File: config.mk
export PLATFORM = asap7
export DESIGN_NAME = scroll_sequencer_flat
export DESIGN_NICKNAME = d
export VERILOG_FILES = /design/src/rtl/scroll_pkg.sv /design/src/rtl/scroll_sequencer_if.sv /design/src/rtl/lfsr16.sv /design/src/rtl/scroll_sequencer.sv /design/src/flat_wrapper.sv
export SDC_FILE = /design/constraint.sdc
export NUM_CORES = 1
export LEC_CHECK = 0
export BUFFER_PORTS_ARGS = -buffer_cell BUFx2_ASAP7_75t_R
export CELL_PAD_IN_SITES_DETAIL_PLACEMENT = 1
export CELL_PAD_IN_SITES_GLOBAL_PLACEMENT = 2
export CORE_AREA = 2 2 12.8 13
export CORNER = BC
export DETAILED_ROUTE_END_ITERATION = 8
export DIE_AREA = 0 0 14.8 15
export GPL_TIMING_DRIVEN = 1
export PLACE_DENSITY = 0.84
export RECOVER_POWER = 100
export REMOVE_ABC_BUFFERS = 1
export SLEW_MARGIN = 20
export SYNTH_ARGS = -nofsm -noshare
export SYNTH_HDL_FRONTEND = slang
export SYNTH_HIERARCHICAL = 1
export SYNTH_MINIMUM_KEEP_SIZE = 0
export SYNTH_SLANG_ARGS = --single-unit
File: constraint.sdc
# times in ps, capacitances in fF
create_clock -name Clk -period 372 [get_ports Clk]
set_clock_uncertainty 15 [all_clocks]
set_input_delay 37.2 -clock Clk [delete_from_list [all_inputs] [get_ports Clk]]
set_output_delay 37.2 -clock Clk [all_outputs]
set_load 3 [all_outputs]
File: src/rtl/scroll_pkg.sv
// -----------------------------------------------------------------------------
// scroll_pkg
// Shared types and constants for the platform scroll sequencer.
//   - scroll_state_e : sequencer FSM states
//   - PLAT_COUNT     : number of platforms in the external register file
//   - Y_WRAP         : screen height; platforms at or past it re-enter at top
//   - X_BASE         : left margin for re-entering platforms
//   - LFSR_SEED/TAPS : 16-bit LFSR start value and feedback taps (16,14,13,11)
// -----------------------------------------------------------------------------
package scroll_pkg;

    typedef enum logic [1:0] {
        IDLE  = 2'd0,
        READ  = 2'd1,
        WRITE = 2'd2,
        DONE  = 2'd3
    } scroll_state_e;

    localparam int PLAT_COUNT = 16;
    localparam int Y_WRAP     = 480;
    localparam int X_BASE     = 64;

    localparam int ADDR_W  = 4;
    localparam int COORD_W = 9;
    localparam int SHIFT_W = 8;
    localparam int SCORE_W = 16;

    localparam logic [15:0] LFSR_SEED = 16'hACE1;
    // Taps 16,14,13,11 (1-based) map to bits 15,13,12,10.
    localparam logic [15:0] LFSR_TAPS = 16'hB400;

    // Next state of a left-shifting Fibonacci LFSR.
    function automatic logic [15:0] lfsr_next(input logic [15:0] cur);
        return {cur[14:0], ^(cur & LFSR_TAPS)};
    endfunction

endpackage

File: src/rtl/scroll_sequencer_if.sv
// -----------------------------------------------------------------------------
// scroll_sequencer_if
// Bundles the scroll request, the platform register-file port and the status
// outputs of the scroll sequencer.
//   refresh_en         : level scroll request
//   shift_amt[7:0]     : scroll distance (pixels)
//   plat_rx/ry[8:0]    : platform read data, valid one cycle after plat_addr
//   plat_addr[3:0]     : platform index
//   plat_we            : platform write strobe
//   plat_wx/wy[8:0]    : platform write data
//   trigger            : one-cycle scroll-complete pulse
//   busy               : high from accept through the trigger cycle
//   score[15:0]        : accumulated scroll distance
// master = sequencer side, slave = requester / register-file side.
// -----------------------------------------------------------------------------
interface scroll_sequencer_if;
    import scroll_pkg::*;

    logic                refresh_en;
    logic [SHIFT_W-1:0]  shift_amt;
    logic [COORD_W-1:0]  plat_rx;
    logic [COORD_W-1:0]  plat_ry;
    logic [ADDR_W-1:0]   plat_addr;
    logic                plat_we;
    logic [COORD_W-1:0]  plat_wx;
    logic [COORD_W-1:0]  plat_wy;
    logic                trigger;
    logic                busy;
    logic [SCORE_W-1:0]  score;

    modport master (
        input  refresh_en, shift_amt, plat_rx, plat_ry,
        output plat_addr, plat_we, plat_wx, plat_wy, trigger, busy, score
    );

    modport slave (
        output refresh_en, shift_amt, plat_rx, plat_ry,
        input  plat_addr, plat_we, plat_wx, plat_wy, trigger, busy, score
    );

endinterface

File: src/rtl/lfsr16.sv
// -----------------------------------------------------------------------------
// lfsr16
// Free-running 16-bit Fibonacci LFSR, advances every clock.
//   Clk    : clock
//   Reset  : synchronous active-high reset, loads LFSR_SEED
//   q[15:0]: current LFSR state
// -----------------------------------------------------------------------------
module lfsr16
    import scroll_pkg::*;
(
    input  logic        Clk,
    input  logic        Reset,
    output logic [15:0] q
);

    always_ff @(posedge Clk) begin
        if (Reset) begin
            q <= LFSR_SEED;
        end else begin
            q <= lfsr_next(q);
        end
    end

endmodule

File: src/rtl/scroll_sequencer.sv
// -----------------------------------------------------------------------------
// scroll_sequencer
// On a scroll request, walks all platforms of the external register file,
// moving each one down by the latched shift. Platforms that fall past the
// bottom of the screen wrap to the top at a pseudo-random X position.
// A single held request produces one scroll; the request must drop for at
// least one cycle before another is accepted.
//
// Ports:
//   Clk   : clock, all registers update on the rising edge
//   Reset : synchronous active-high reset; aborts any scroll in progress
//   bus   : scroll_sequencer_if.master (request, platform port, status)
//
// Build option:
//   SCROLL_SCORE_EN : when defined, score accumulates the shift of each
//                     completed scroll (saturating); otherwise score is 0.
// -----------------------------------------------------------------------------
module scroll_sequencer
    import scroll_pkg::*;
(
    input  logic               Clk,
    input  logic               Reset,
    scroll_sequencer_if.master bus
);

    localparam logic [ADDR_W-1:0]  LAST_ADDR = ADDR_W'(PLAT_COUNT - 1);
    localparam logic [9:0]         Y_WRAP_W  = 10'(Y_WRAP);
    localparam logic [COORD_W-1:0] X_BASE_W  = COORD_W'(X_BASE);

    scroll_state_e       state_q;
    scroll_state_e       state_d;
    logic [ADDR_W-1:0]   addr_q;
    logic [SHIFT_W-1:0]  shift_q;
    logic                armed_q;
    logic                accept;
    logic [15:0]         lfsr_q;
    logic                lfsr_unused;

    logic [9:0]          sum_p0;
    logic                wrap_p0;
    logic [COORD_W-1:0]  x_new_p0;
    logic [COORD_W-1:0]  wx_p0;
    logic [COORD_W-1:0]  wy_p0;

    lfsr16 u_lfsr (
        .Clk   (Clk),
        .Reset (Reset),
        .q     (lfsr_q)
    );

    // The top LFSR bit does not feed the X position.
    assign lfsr_unused = lfsr_q[15];

    assign accept = (state_q == IDLE) && bus.refresh_en && armed_q;

    // ---- control registers ----
    always_ff @(posedge Clk) begin
        if (Reset) begin
            state_q <= IDLE;
            addr_q  <= '0;
            shift_q <= '0;
            armed_q <= 1'b1;
        end else begin
            state_q <= state_d;

            // Re-arm on any low cycle, even mid-scroll; disarm on accept.
            if (!bus.refresh_en) begin
                armed_q <= 1'b1;
            end else if (accept) begin
                armed_q <= 1'b0;
            end

            if (accept) begin
                shift_q <= bus.shift_amt;
                addr_q  <= '0;
            end else if ((state_q == WRITE) && (addr_q != LAST_ADDR)) begin
                addr_q <= addr_q + 1'b1;
            end
        end
    end

    always_comb begin
        state_d = state_q;
        unique case (state_q)
            IDLE:    if (accept) state_d = READ;
            // READ holds the address for the register file's read latency.
            READ:    state_d = WRITE;
            WRITE:   state_d = (addr_q == LAST_ADDR) ? DONE : READ;
            DONE:    state_d = IDLE;
            default: state_d = IDLE;
        endcase
    end

    // ---- stage p0: combinational update of the platform read in WRITE ----
    always_comb begin
        sum_p0   = {1'b0, bus.plat_ry} + {2'b00, shift_q};
        wrap_p0  = (sum_p0 >= Y_WRAP_W);
        // 64 + [0..255] + [0..127] keeps the new X inside 64..446.
        x_new_p0 = X_BASE_W + {1'b0, lfsr_q[7:0]} + {2'b00, lfsr_q[14:8]};
        if (wrap_p0) begin
            wy_p0 = COORD_W'(sum_p0 - Y_WRAP_W);
            wx_p0 = x_new_p0;
        end else begin
            wy_p0 = sum_p0[COORD_W-1:0];
            wx_p0 = bus.plat_rx;
        end
    end

    // Write port and status decode straight from state, so a reset clears
    // them in the very next cycle and no write follows an abort.
    assign bus.plat_addr = addr_q;
    assign bus.plat_we   = (state_q == WRITE);
    assign bus.plat_wx   = (state_q == WRITE) ? wx_p0 : '0;
    assign bus.plat_wy   = (state_q == WRITE) ? wy_p0 : '0;
    assign bus.trigger   = (state_q == DONE);
    assign bus.busy      = (state_q != IDLE);

`ifdef SCROLL_SCORE_EN
    logic [SCORE_W-1:0] score_q;

    function automatic logic [SCORE_W-1:0] sat_add_score(
        input logic [SCORE_W-1:0] acc,
        input logic [SHIFT_W-1:0] inc
    );
        logic [SCORE_W:0] wide;
        wide = {1'b0, acc} + {{(SCORE_W + 1 - SHIFT_W){1'b0}}, inc};
        return wide[SCORE_W] ? {SCORE_W{1'b1}} : wide[SCORE_W-1:0];
    endfunction

    always_ff @(posedge Clk) begin
        if (Reset) begin
            score_q <= '0;
        end else if (state_q == DONE) begin
            score_q <= sat_add_score(score_q, shift_q);
        end
    end

    assign bus.score = score_q;
`else
    assign bus.score = '0;
`endif

endmodule

File: src/flat_wrapper.sv
// flat-port wrapper written by rule: the top's interface ports become plain ports
module scroll_sequencer_flat import scroll_pkg::*;
  (Clk, Reset, bus_refresh_en, bus_shift_amt, bus_plat_rx, bus_plat_ry, bus_plat_addr, bus_plat_we, bus_plat_wx, bus_plat_wy, bus_trigger, bus_busy, bus_score);
  scroll_sequencer_if bus_i ();
  input  logic Clk;
  input  logic Reset;
  input wire logic [$bits(bus_i.refresh_en)-1:0] bus_refresh_en;
  input wire logic [$bits(bus_i.shift_amt)-1:0] bus_shift_amt;
  input wire logic [$bits(bus_i.plat_rx)-1:0] bus_plat_rx;
  input wire logic [$bits(bus_i.plat_ry)-1:0] bus_plat_ry;
  output wire logic [$bits(bus_i.plat_addr)-1:0] bus_plat_addr;
  output wire logic [$bits(bus_i.plat_we)-1:0] bus_plat_we;
  output wire logic [$bits(bus_i.plat_wx)-1:0] bus_plat_wx;
  output wire logic [$bits(bus_i.plat_wy)-1:0] bus_plat_wy;
  output wire logic [$bits(bus_i.trigger)-1:0] bus_trigger;
  output wire logic [$bits(bus_i.busy)-1:0] bus_busy;
  output wire logic [$bits(bus_i.score)-1:0] bus_score;
  assign bus_i.refresh_en = bus_refresh_en;
  assign bus_i.shift_amt = bus_shift_amt;
  assign bus_i.plat_rx = bus_plat_rx;
  assign bus_i.plat_ry = bus_plat_ry;
  assign bus_plat_addr = bus_i.plat_addr;
  assign bus_plat_we = bus_i.plat_we;
  assign bus_plat_wx = bus_i.plat_wx;
  assign bus_plat_wy = bus_i.plat_wy;
  assign bus_trigger = bus_i.trigger;
  assign bus_busy = bus_i.busy;
  assign bus_score = bus_i.score;
  scroll_sequencer u_core (.Clk(Clk), .Reset(Reset), .bus(bus_i));
endmodule
Word-level counts from Yosys, hierarchy flattened

Cells that the tools add are included.

Logic and storage cells: 33
Register bits after elaboration: 31
Input bits: 29

Eq/ne operators: 6
Bitwise operators: 1
Reduce and logical (&&, ||, !) cells: 8
Order comparisons: 1
Multiplexer cells: 7
Add/subtract/negate cells: 5

Operators by type and width:

| operator                                               | number |
|---|---|
| two-way mux 9 bit                                      | 4 |
| XOR reduction 16 bit                                   | 1 |
| adder 9 x 8 -> 10 bit                                  | 1 |
| >= comparator 10 x 9 -> 1 bit (second input constant)  | 1 |
| adder 7 x 8 -> 9 bit (first input constant)            | 1 |
| adder 9 x 7 -> 9 bit                                   | 1 |
| subtractor 9 bit (second input constant)               | 1 |
| one-hot mux 2 bit (4 select lines)                     | 1 |
| adder 4 x 1 -> 4 bit (second input constant)           | 1 |
| equality test 2 bit (second input constant)            | 2 |
| equality test 4 bit (second input constant)            | 1 |
| two-way mux 2 bit                                      | 2 |
| inequality test 4 bit (second input constant)          | 1 |
| OR reduction 2 bit                                     | 2 |
| logical AND 1 bit                                      | 3 |
| equality test 2 x 1 -> 1 bit (second input constant)   | 1 |
| logical NOT 2 bit                                      | 1 |
| inequality test 2 x 1 -> 1 bit (second input constant) | 1 |
| nonzero test 2 bit                                     | 1 |
| inverter 1 bit                                         | 1 |

Longest topological paths before layout

Gate-level depths: netlist of run 1.

Word-level depth: 5
Gate-level depth with buffers: 13
Depth with buffers taken out: 13

Cells and area by module

Netlist of run 1, hierarchy kept.

Modules (own cells, without submodules):

| module           | cells an instance | area an instance (um2) | instances |
|---|---|---|---|
| scroll_sequencer | 233               | 26.215                 | 1 |
| lfsr16           | 53                | 7.552                  | 1 |

Worst setup path before layout of run 1

Ideal clock, no wire load.

Path type: reg-to-output
Start: reg u_core.shift_q[2]
End: out bus_plat_wx[2]
Setup slack: -16.6 ps
Data required time: 319.8 ps
Data arrival time: 336.4 ps
Path buffers: 1
Stages on the path, launching flop included: 14
Path through: DFFHQNx1 -> INVx2 -> OA211x2 -> OA21x2 -> OR3x1 -> INVx1 -> MAJx2 -> MAJx2 -> FAx1 -> AND5x2 -> MAJx3 -> BUFx12f -> OAI21x1 -> OA211x2

Word-level cells in the longest chain between the ends: 4

Ends and longest elaborated chain:

| item                          | line                    | text |
|---|---|---|
| from (decl)                   | scroll_sequencer.sv:33  | `logic [SHIFT_W-1:0] shift_q;` |
| from (signal assigned)        | scroll_sequencer.sv:74  | `shift_q <= bus.shift_amt;` |
| adder 9 x 8 -> 10 bit         | scroll_sequencer.sv:96  | `sum_p0 = {1'b0, bus.plat_ry} + {2'b00, shift_q};` |
| >= comparator 10 x 9 -> 1 bit | scroll_sequencer.sv:97  | `wrap_p0 = (sum_p0 >= Y_WRAP_W);` |
| two-way mux 9 bit             | scroll_sequencer.sv:100 | `if (wrap_p0) begin` |
| two-way mux 9 bit             | scroll_sequencer.sv:113 | `assign bus.plat_wx = (state_q == WRITE) ? wx_p0 : '0;` |
| to (decl)                     | flat_wrapper.sv:13      | `output wire logic [$bits(bus_i.plat_wx)-1:0] bus_plat_wx;` |

No other way between the ends.

Worst setup path in the final report of run 1

Ends and elaborated chain as after synthesis.

==> flow_summary.ini, run 1 <==
[worst_setup_path]
critPathBufInv = 4
cpMaxStageDelayCell = DFFHQNx1
r2r_start = u_core/state_q[0]$_SDFFE_PP0P_
ff2ff_path_depth = 4
cp-end-kind = output pin
crit_type = reg2out
r2r_setup_slack_ps = 162
required_ps = 320
slowest_delay_ps = 43
crit_family = adder cells
crit_fanout = 7
path_depth = 14
crit_start = u_core/shift_q[2]$_SDFFE_PP0P_
critPathLaunchType = register
r2r_end = u_core/bus.plat_addr[1]$_SDFFE_PP0P_
path_cells = INVx2 > OA211x2 > OA21x2 > OR3x1 > INVx1 > MAJx2 > MAJx2 > FAx1 > AND5x2 > MAJx3 > BUFx6f > OAI21x1 > OA211x2 > BUFx6f
cp.arrival_ps = 368

[sta]
finalWorstSetupSlack_ps = -48.68
tightest_slew_ps = 101.0
max_freq_ghz = 2.377
slew_viol_final = 0
hold_viol = 0
finalCriticalPeriod_ps = 420.7
relSlewSlack_pct = 68.44
rsz0062_at_grt = yes
setup-violations-final = 13
period_share_pct = 113.1

[global_routing]
grt_overflow = 0
track_usage_pct = 3.950
grt_pass1_vias = 2494
grt_pass1_wl_mm = 1.145
grt_start_max_net_pins = 19

[placement]
io_buffers = 53
dpl_cell_area_um2 = 40.61
place.gp.congestion = 0.5188
dp_hpwl_um = 627.8

[flow_run]
max_cap_violations = 0

[pwr]
p_sw_share_pct = 32.61
cellInternalPower_uw = 287.2
clockPowerShare_pct = 23.9
max-vdd-ir-drop_mv = 2.578
p_per_area_nw_per_um2 = 9673
combPwrFrac_pct = 42.1
p_sw_uw = 139.0
p_leak_uw = 0.03045
seqPwrFrac_pct = 34.0

[route]
routed_wl_um = 730
first_pass_iters = 2
drtAntennaViolNets = 0
via_per_inst = 5.385
m4WireLength_um = 52
drc = 0
m3_length_um = 350
post_drt_wl_per_cell_um = 1.608
num_vias = 2445
m2_length_um = 276
drt-initial-drc-count = 41

[layout]
design_area_um2 = 44.06
area_delta_synth_final_pct = 30.65
num_antenna_cells = 0
multi_input_comb_area_um2 = 20.65
fin_nets = 408
utilization_pct = 37.96
ff_latch_area_um2 = 9.040
drive_above_1_share_pct = 51.87
fillCellCount = 744

[min_path]
hold_depth = 2
hold_path.class = in2reg
hp-start = bus_shift_amt[4]
holdPathEnd = u_core/shift_q[4]$_SDFFE_PP0P_

[clocking]
clkSlewWorstSetupHoldPaths_ps = 17
cts_tree = done
cts_made_buffers = 5
htree_levels = 2
clockBufferDepth = 2
cts.sinks = 31
clkLatencyLatePin_ps = 41
root_buffer = BUFx4

[floorplanning]
io_pins = 70
rows = 40
die_w_um = 14.80
dieArea_um2 = 222.0
die_y_um = 15
initial_core_util_pct = 29.06
core_area_um2 = 116.1

[status]
status = finished with violations
violations = setup timing

[synth]
synth_area_um2 = 33.72
ys.warnings.count = 34
syn_area_per_cell_um2 = 0.1183
syn_inst = 285
worst register-to-register path, stage by stage, from the launching register on:
cell and delay, ps:
DFFHQNx1 59, NAND2x1 14, OR3x1 57, AND2x2 37
OA211x2 28
power by group through the flow:
stage	sequential (uW)	combinational [uW]	clock, uW
after global routing	145	188	108
after global placement	149	163	0
after CTS	145	179	103
after detailed placement	149	164	0
after floorplan	149	124	0
final	145	179	102
cell type report:
| class | instances | area share (%) |
|---|---|---|
| Tap cell | 80 | 5.295 |
| Clock inverter | 2 | 0.3971 |
| Clock buffer | 6 | 1.688 |
| Tie cell | 16 | 1.588 |
| Timing Repair Buffer | 91 | 18.43 |
| Multi-Input combinational cell | 178 | 46.86 |
| Inverter | 50 | 5.228 |
| Sequential cell | 31 | 20.52 |
per-layer routing:
layer  track usage, %  share of wire (%)
M7                  0                  0
M5              2.207                6.8
M4              1.563                7.1
M2              7.755                 38
M3              7.801                 48
M6                  0                  0
stage by stage:
stage                     hold WS, ps  worst slack [ps]  TNS [ps]  power [uW]  std cells
after floorplan                 17.41            -44.43    -311.3       272.9        275
after global placement          19.07            -9.997    -59.47       311.9        431
after detailed placement        19.15            -15.45    -112.4       313.5        431
after CTS                      0.1879            -52.87    -521.5       427.3        448
after global routing          0.01987            -59.42    -619.2       441.2        454
final                           1.577            -48.68    -474.2       426.2        454
placed cells by master, fill, tap and decap left out, types with 2 or more instances in the layout:
| cell type | count |
|---|---|
| AND2x2 | 18 |
| AND2x4 | 3 |
| AND3x1 | 8 |
| AND4x1 | 2 |
| AND5x2 | 2 |
| AO21x1 | 8 |
| AO22x1 | 2 |
| AOI21x1 | 5 |
| BUFx2 | 49 |
| BUFx3 | 27 |
| BUFx4 | 5 |
| BUFx6f | 15 |
| DFFHQNx1 | 31 |
| FAx1 | 6 |
| INVx1 | 45 |
| INVx2 | 3 |
| INVx3 | 2 |
| MAJx2 | 7 |
| NAND2x1 | 22 |
| NOR2x1 | 20 |
| OA211x2 | 15 |
| OA21x2 | 11 |
| OAI21x1 | 2 |
| OR2x2 | 7 |
| OR3x1 | 3 |
| OR4x1 | 3 |
| TIELOx1 | 16 |
| XNOR2x2 | 12 |
| XOR2x1 | 2 |
| XOR2x2 | 7 |
worst max-delay path by stage:
stage / to / slack (ps)
after detailed placement: bus_plat_wx[3] / -15
after floorplan: bus_plat_wx[8] / -44
after CTS: bus_plat_wx[2] / -53
final: bus_plat_wx[2] / -49
after global routing: bus_plat_wx[2] / -59
after global placement: bus_plat_wx[3] / -10
sequential cells by signal (all words and copies together), names as in the netlist:
| register | count |
|---|---|
| u_core/armed_q | 1 |
| u_core/bus.plat_addr | 4 |
| u_core/state_q | 2 |
| u_core/shift_q | 8 |
| u_core/u_lfsr/q | 16 |
timing repair:
item / in CTS / in global routing
hold endpoints to repair: 2 / 5
pin swaps: 16 / 4
hold buffers: 2 / 4
setup endpoints to repair: 13 / 13
setup buffers: 8 / 2
gates resized for setup: 32 / 0
(Power assumes the default switching activity.)
==> run 2: changes to the inputs <==
--- a/config.mk
+++ b/config.mk
@@ -8,10 +8,10 @@
 export BUFFER_PORTS_ARGS = -buffer_cell BUFx2_ASAP7_75t_R
 export CELL_PAD_IN_SITES_DETAIL_PLACEMENT = 1
 export CELL_PAD_IN_SITES_GLOBAL_PLACEMENT = 2
-export CORE_AREA = 2 2 12.8 13
+export CORE_AREA = 2 2 11.1 14.9
 export CORNER = BC
 export DETAILED_ROUTE_END_ITERATION = 8
-export DIE_AREA = 0 0 14.8 15
+export DIE_AREA = 0 0 13.1 16.9
 export GPL_TIMING_DRIVEN = 1
 export PLACE_DENSITY = 0.84
 export RECOVER_POWER = 100
==> constraint.sdc (replaced) <==
# times in ps, capacitances in fF
create_clock -name Clk -period 372 [get_ports Clk]
set_clock_uncertainty 15 [all_clocks]
set_input_delay 55.8 -clock Clk [delete_from_list [all_inputs] [get_ports Clk]]
set_output_delay 55.8 -clock Clk [all_outputs]
set_load 3 [all_outputs]
==> flow_summary.ini, run 2 (same netlist as run 1, synthesis figures left out) <==
[pwr]
p_sw_share_pct = 31.70
combPwrFrac_pct = 41.9
p_per_area_nw_per_um2 = 9719
clockPowerShare_pct = 24.1
max-vdd-ir-drop_mv = 1.965
cellInternalPower_uw = 290.2
p_sw_uw = 134.7
p_leak_uw = 0.02960
seqPwrFrac_pct = 34.0

[clocking]
cts_tree = done
hold_buffers = 0
cts_made_buffers = 5
root_buffer = BUFx4
clkSlewWorstSetupHoldPaths_ps = 15
clkLatencyLatePin_ps = 40
htree_levels = 2
clockBufferDepth = 2
cts.sinks = 31

[min_path]
hold_depth = 2
hold_path.class = in2reg

[placement]
dp_hpwl_um = 656.9
io_buffers = 53
dp_slack_ps = -49.42
place.gp.congestion = 0.5479

[route]
drc = 0
first_pass_iters = 3
drtAntennaViolNets = 0
post_drt_wl_per_cell_um = 1.632
via_per_inst = 5.234
drt-initial-drc-count = 51
num_vias = 2434
routed_wl_um = 759

[floorplanning]
die_w_um = 13.10
rows = 47
die_y_um = 16.90
initial_core_util_pct = 29.47
core_area_um2 = 114.4
dieArea_um2 = 221.4
io_pins = 70

[layout]
num_antenna_cells = 0
area_delta_synth_final_pct = 29.66
fin_nets = 405
largest_reg_flops = 16
top_register = u_core/u_lfsr/q
drive_above_1_share_pct = 51.48
layout_common_cells = BUFx2, INVx1, DFFHQNx1, BUFx3, NAND2x1
final_common_cell = BUFx2

[worst_setup_path]
cp.arrival_ps = 378
crit_fanout = 10
crit_type = reg2out
path_cells = INVx4 > AO22x2 > AND5x2 > OR3x1 > INVx1 > MAJx2 > MAJx2 > FAx1 > BUFx3 > AND5x2 > MAJx3 > OA211x2 > OA21x2 > BUFx2
required_ps = 301
cp-end-kind = output pin
ff2ff_path_depth = 4
cpMaxStageDelayCell = DFFHQNx1
critPathLaunchType = register
slowest_delay_ps = 46

[sta]
tightest_slew_ps = 103.2
max_freq_ghz = 2.227
slew_viol_final = 0
hold-worst-slack_ps = 18.49
finalCriticalPeriod_ps = 448.9
setup-violations-final = 13
relSlewSlack_pct = 67.74
hold_viol = 0
period_share_pct = 120.7
rsz0062_at_grt = yes
finalWorstSetupSlack_ps = -76.94

[global_routing]
track_usage_pct = 4.236
grt_overflow = 0
grt_pass1_vias = 2622
grt_start_max_net_pins = 19
grt_pass1_wl_mm = 1.225

[status]
status = finished with violations
violations = setup timing

[flow_run]
max_cap_violations = 0
run 2: final cells by class:
class / count / area [um^2]
timing repair buffer: 88 / 7.523
inverter: 50 / 2.304
fill: 768 / 70.71
tap: 94 / 2.741
clock buffer: 7 / 0.8602
multi-input combinational: 178 / 20.48
clock inverter: 1 / 0.07290
tie: 16 / 0.6998
sequential: 31 / 9.040
run 2: worst paths after layout:
kind                                        from                              endpoint  slack, ps
hold / removal                             Reset         u_core/u_lfsr/q[1]$_SDFF_PP0_         18
hold reg to reg    u_core/u_lfsr/q[6]$_SDFF_PP1_         u_core/u_lfsr/q[7]$_SDFF_PP1_         19
setup / recovery  u_core/shift_q[1]$_SDFFE_PP0P_                        bus_plat_wx[8]        -77
setup reg to reg  u_core/state_q[0]$_SDFFE_PP0P_  u_core/bus.plat_addr[1]$_SDFFE_PP0P_        159
run 2: worst max-delay path: cells and delay by family, from the launching register on:
kind | cells | cell delay, ps
fa+ha+maj | 4 | 110
compound gates | 3 | 68
simple gates | 3 | 59
buf+inv | 4 | 51
flops | 1 | 46
run 2: timing repair:
action                                  CTS  global route
endpoints found under the setup margin   13            13
pin swaps                                 3             7
resized for setup                        17             2
setup buffers                             5             2
endpoints found under the hold margin     0             0
run 2: stage by stage:
step	instance area [um^2]	std cells	TNS [ps]	total power [uW]	util, %
2_1_floorplan	32.28	275	-505.0	272.9	-
3_3_place_gp	41.71	453	-445.4	318.4	36.45
3_5_place_dp	41.71	453	-498.0	320.2	36.45
4_1_cts	43.84	466	-862.8	429.7	38.31
5_1_grt	43.73	465	-1005	439.6	38.21
6_report	43.73	465	-853.8	425.0	38.21
run 2: layer usage:
| metal | GRT usage, % | routed length (um) | up-vias | share of wire, % |
|---|---|---|---|---|
| M6 | 0 | 0 | 0 | 0 |
| M4 | 1.043 | 44 | 48 | 5.8 |
| M5 | 2.217 | 61 | 0 | 8.0 |
| M3 | 9.464 | 394 | 85 | 52 |
| M1 | - | - | 1029 | - |
| M7 | 0 | 0 | - | 0 |
| M2 | 7.650 | 258 | 1272 | 34 |
run 2: power by group through the flow:
stage	sequential, uW	clock, uW	combinational (uW)
2_1_floorplan	149	0	124
3_3_place_gp	149	0	170
3_5_place_dp	149	0	171
4_1_cts	145	103	181
5_1_grt	145	108	186
6_report	145	103	178
==> run 3: changes to the inputs <==
--- a/config.mk
+++ b/config.mk
@@ -13,7 +13,8 @@
 export DETAILED_ROUTE_END_ITERATION = 8
 export DIE_AREA = 0 0 13.1 16.9
 export GPL_TIMING_DRIVEN = 1
-export PLACE_DENSITY = 0.84
+export MAX_ROUTING_LAYER = M5
+export PLACE_DENSITY = 0.86
 export RECOVER_POWER = 100
 export REMOVE_ABC_BUFFERS = 1
 export SLEW_MARGIN = 20
==> flow_summary.ini, run 3 (same netlist as run 1, synthesis figures left out) <==
[route]
m3_length_um = 378
routed_wl_um = 756
num_vias = 2401
m2_length_um = 242
first_pass_iters = 4
drtAntennaViolNets = 0
drt-initial-drc-count = 47
post_drt_wl_per_cell_um = 1.622
drc = 0
via_per_inst = 5.152
m4WireLength_um = 66

[global_routing]
grt_pass1_vias = 2511
grt_overflow = 0
track_usage_pct = 5.460
grt_start_max_net_pins = 19
grt_pass1_wl_mm = 1.193

[min_path]
hold_depth = 1
hold_path.class = reg2reg
hp-start = u_core/u_lfsr/q[9]$_SDFF_PP0_
holdPathEnd = u_core/u_lfsr/q[10]$_SDFF_PP1_

[sta]
finalCriticalPeriod_ps = 436.6
finalWorstSetupSlack_ps = -64.56
tightest_slew_ps = 103.5
relSlewSlack_pct = 67.65
slew_viol_final = 0
period_share_pct = 117.4
hold_viol = 0
max_freq_ghz = 2.291
rsz0062_at_grt = yes
setup-violations-final = 13

[layout]
drive_above_1_share_pct = 51.34
layout_common_cells = BUFx2, INVx1, BUFx3, DFFHQNx1, NAND2x1
area_delta_synth_final_pct = 31.26
top_register = u_core/u_lfsr/q
num_antenna_cells = 0
largest_reg_flops = 16
utilization_pct = 38.68
fin_nets = 407

[flow_run]
max_cap_violations = 0

[floorplanning]
initial_core_util_pct = 29.47
core_area_um2 = 114.4
io_pins = 70
rows = 47
die_y_um = 16.90
die_w_um = 13.10
dieArea_um2 = 221.4

[pwr]
power_uw = 423.1
max-vdd-ir-drop_mv = 2.710
p_per_area_nw_per_um2 = 9559
p_leak_uw = 0.03045

[status]
status = finished with violations
violations = setup timing

[worst_setup_path]
crit_start = u_core/shift_q[2]$_SDFFE_PP0P_
crit_type = reg2out
r2r_setup_slack_ps = 159
r2r_end = u_core/state_q[1]$_SDFFE_PP0P_
critPathLaunchType = register
ff2ff_path_depth = 5
required_ps = 301
cp.arrival_ps = 366
cp-end-kind = output pin
crit_fanout = 8
r2r_start = u_core/state_q[1]$_SDFFE_PP0P_

[clocking]
root_buffer = BUFx4
cts_made_buffers = 5
clkLatencyLatePin_ps = 40
cts.sinks = 31
htree_levels = 2
clkSlewWorstSetupHoldPaths_ps = 14
clockBufferDepth = 2
cts_tree = done

[placement]
dp_hpwl_um = 650.3
io_buffers = 53
dp_slack_ps = -50.53
place.gp.congestion = 0.6308
[run 3: report_power, final]
part / total (uW) / switching, uW / internal (uW)
Combinational: 180 / 81.5 / 98.3
Clock: 98.8 / 42.2 / 56.6
Sequential: 145 / 8.78 / 136
[run 3: per-stage QoR]
stage	hold slack (ps)	cells	cell area (um^2)	TNS, ps
finish	19.05	466	44.26	-675.2
global route	17.78	466	44.26	-797.5
CTS	18.87	465	44.16	-724.9
detailed placement	19.07	454	41.80	-511.7
global placement	18.87	454	41.80	-476.9
floorplan	18.18	275	32.28	-505.0
[run 3: repair_timing]
item / in CTS / in global routing
hold endpoints to repair: 0 / 0
resized for setup: 28 / 1
hold buffers: 0 / 0
endpoints found under the setup margin: 13 / 13
setup buffers: 6 / 1
pin swaps: 15 / 4
[run 3: worst max-delay path by stage]
stage                           to  slack, ps  cells after the start
CTS                 bus_plat_wx[7]        -68                     14
finish              bus_plat_wx[7]        -65                     14
detailed placement  bus_plat_wx[7]        -51                     14
global route        bus_plat_wx[2]        -74                     14
floorplan           bus_plat_wx[8]        -63                     12
global placement    bus_plat_wx[7]        -47                     14
[run 3: layout make-up]
type / count / area [um^2]
tie cells: 16 / 0.6998
clock buffers: 7 / 0.8602
multi-input cells: 178 / 20.62
well taps: 94 / 2.741
flip-flops and latches: 31 / 9.040
inverters: 50 / 2.304
repair buffers: 90 / 8.004
fillers: 761 / 70.17
[run 3: routing by layer]
| layer | track usage, % | share of wire [%] | vias to the layer above |
|---|---|---|---|
| M5 | 2.417 | 9.1 | 0 |
| M1 | - | - | 1032 |
| M4 | 1.847 | 8.7 | 48 |
| M2 | 7.303 | 32 | 1230 |
| M6 | - | 0 | 0 |
| M3 | 8.856 | 50 | 91 |
| M7 | - | 0 | - |
[run 3: worst max-delay path, stage by stage (launching register included)]
cell and delay [ps]:
DFFHQNx1 42, INVx2 9, OA211x2 26, OA21x2 18
OR3x1 20, INVx1 7, MAJx2 18, MAJx2 19
FAx1 41, AND5x2 31, MAJx3 26, BUFx6f 17
NAND2x1 7, OA211x2 26, BUFx6f 14
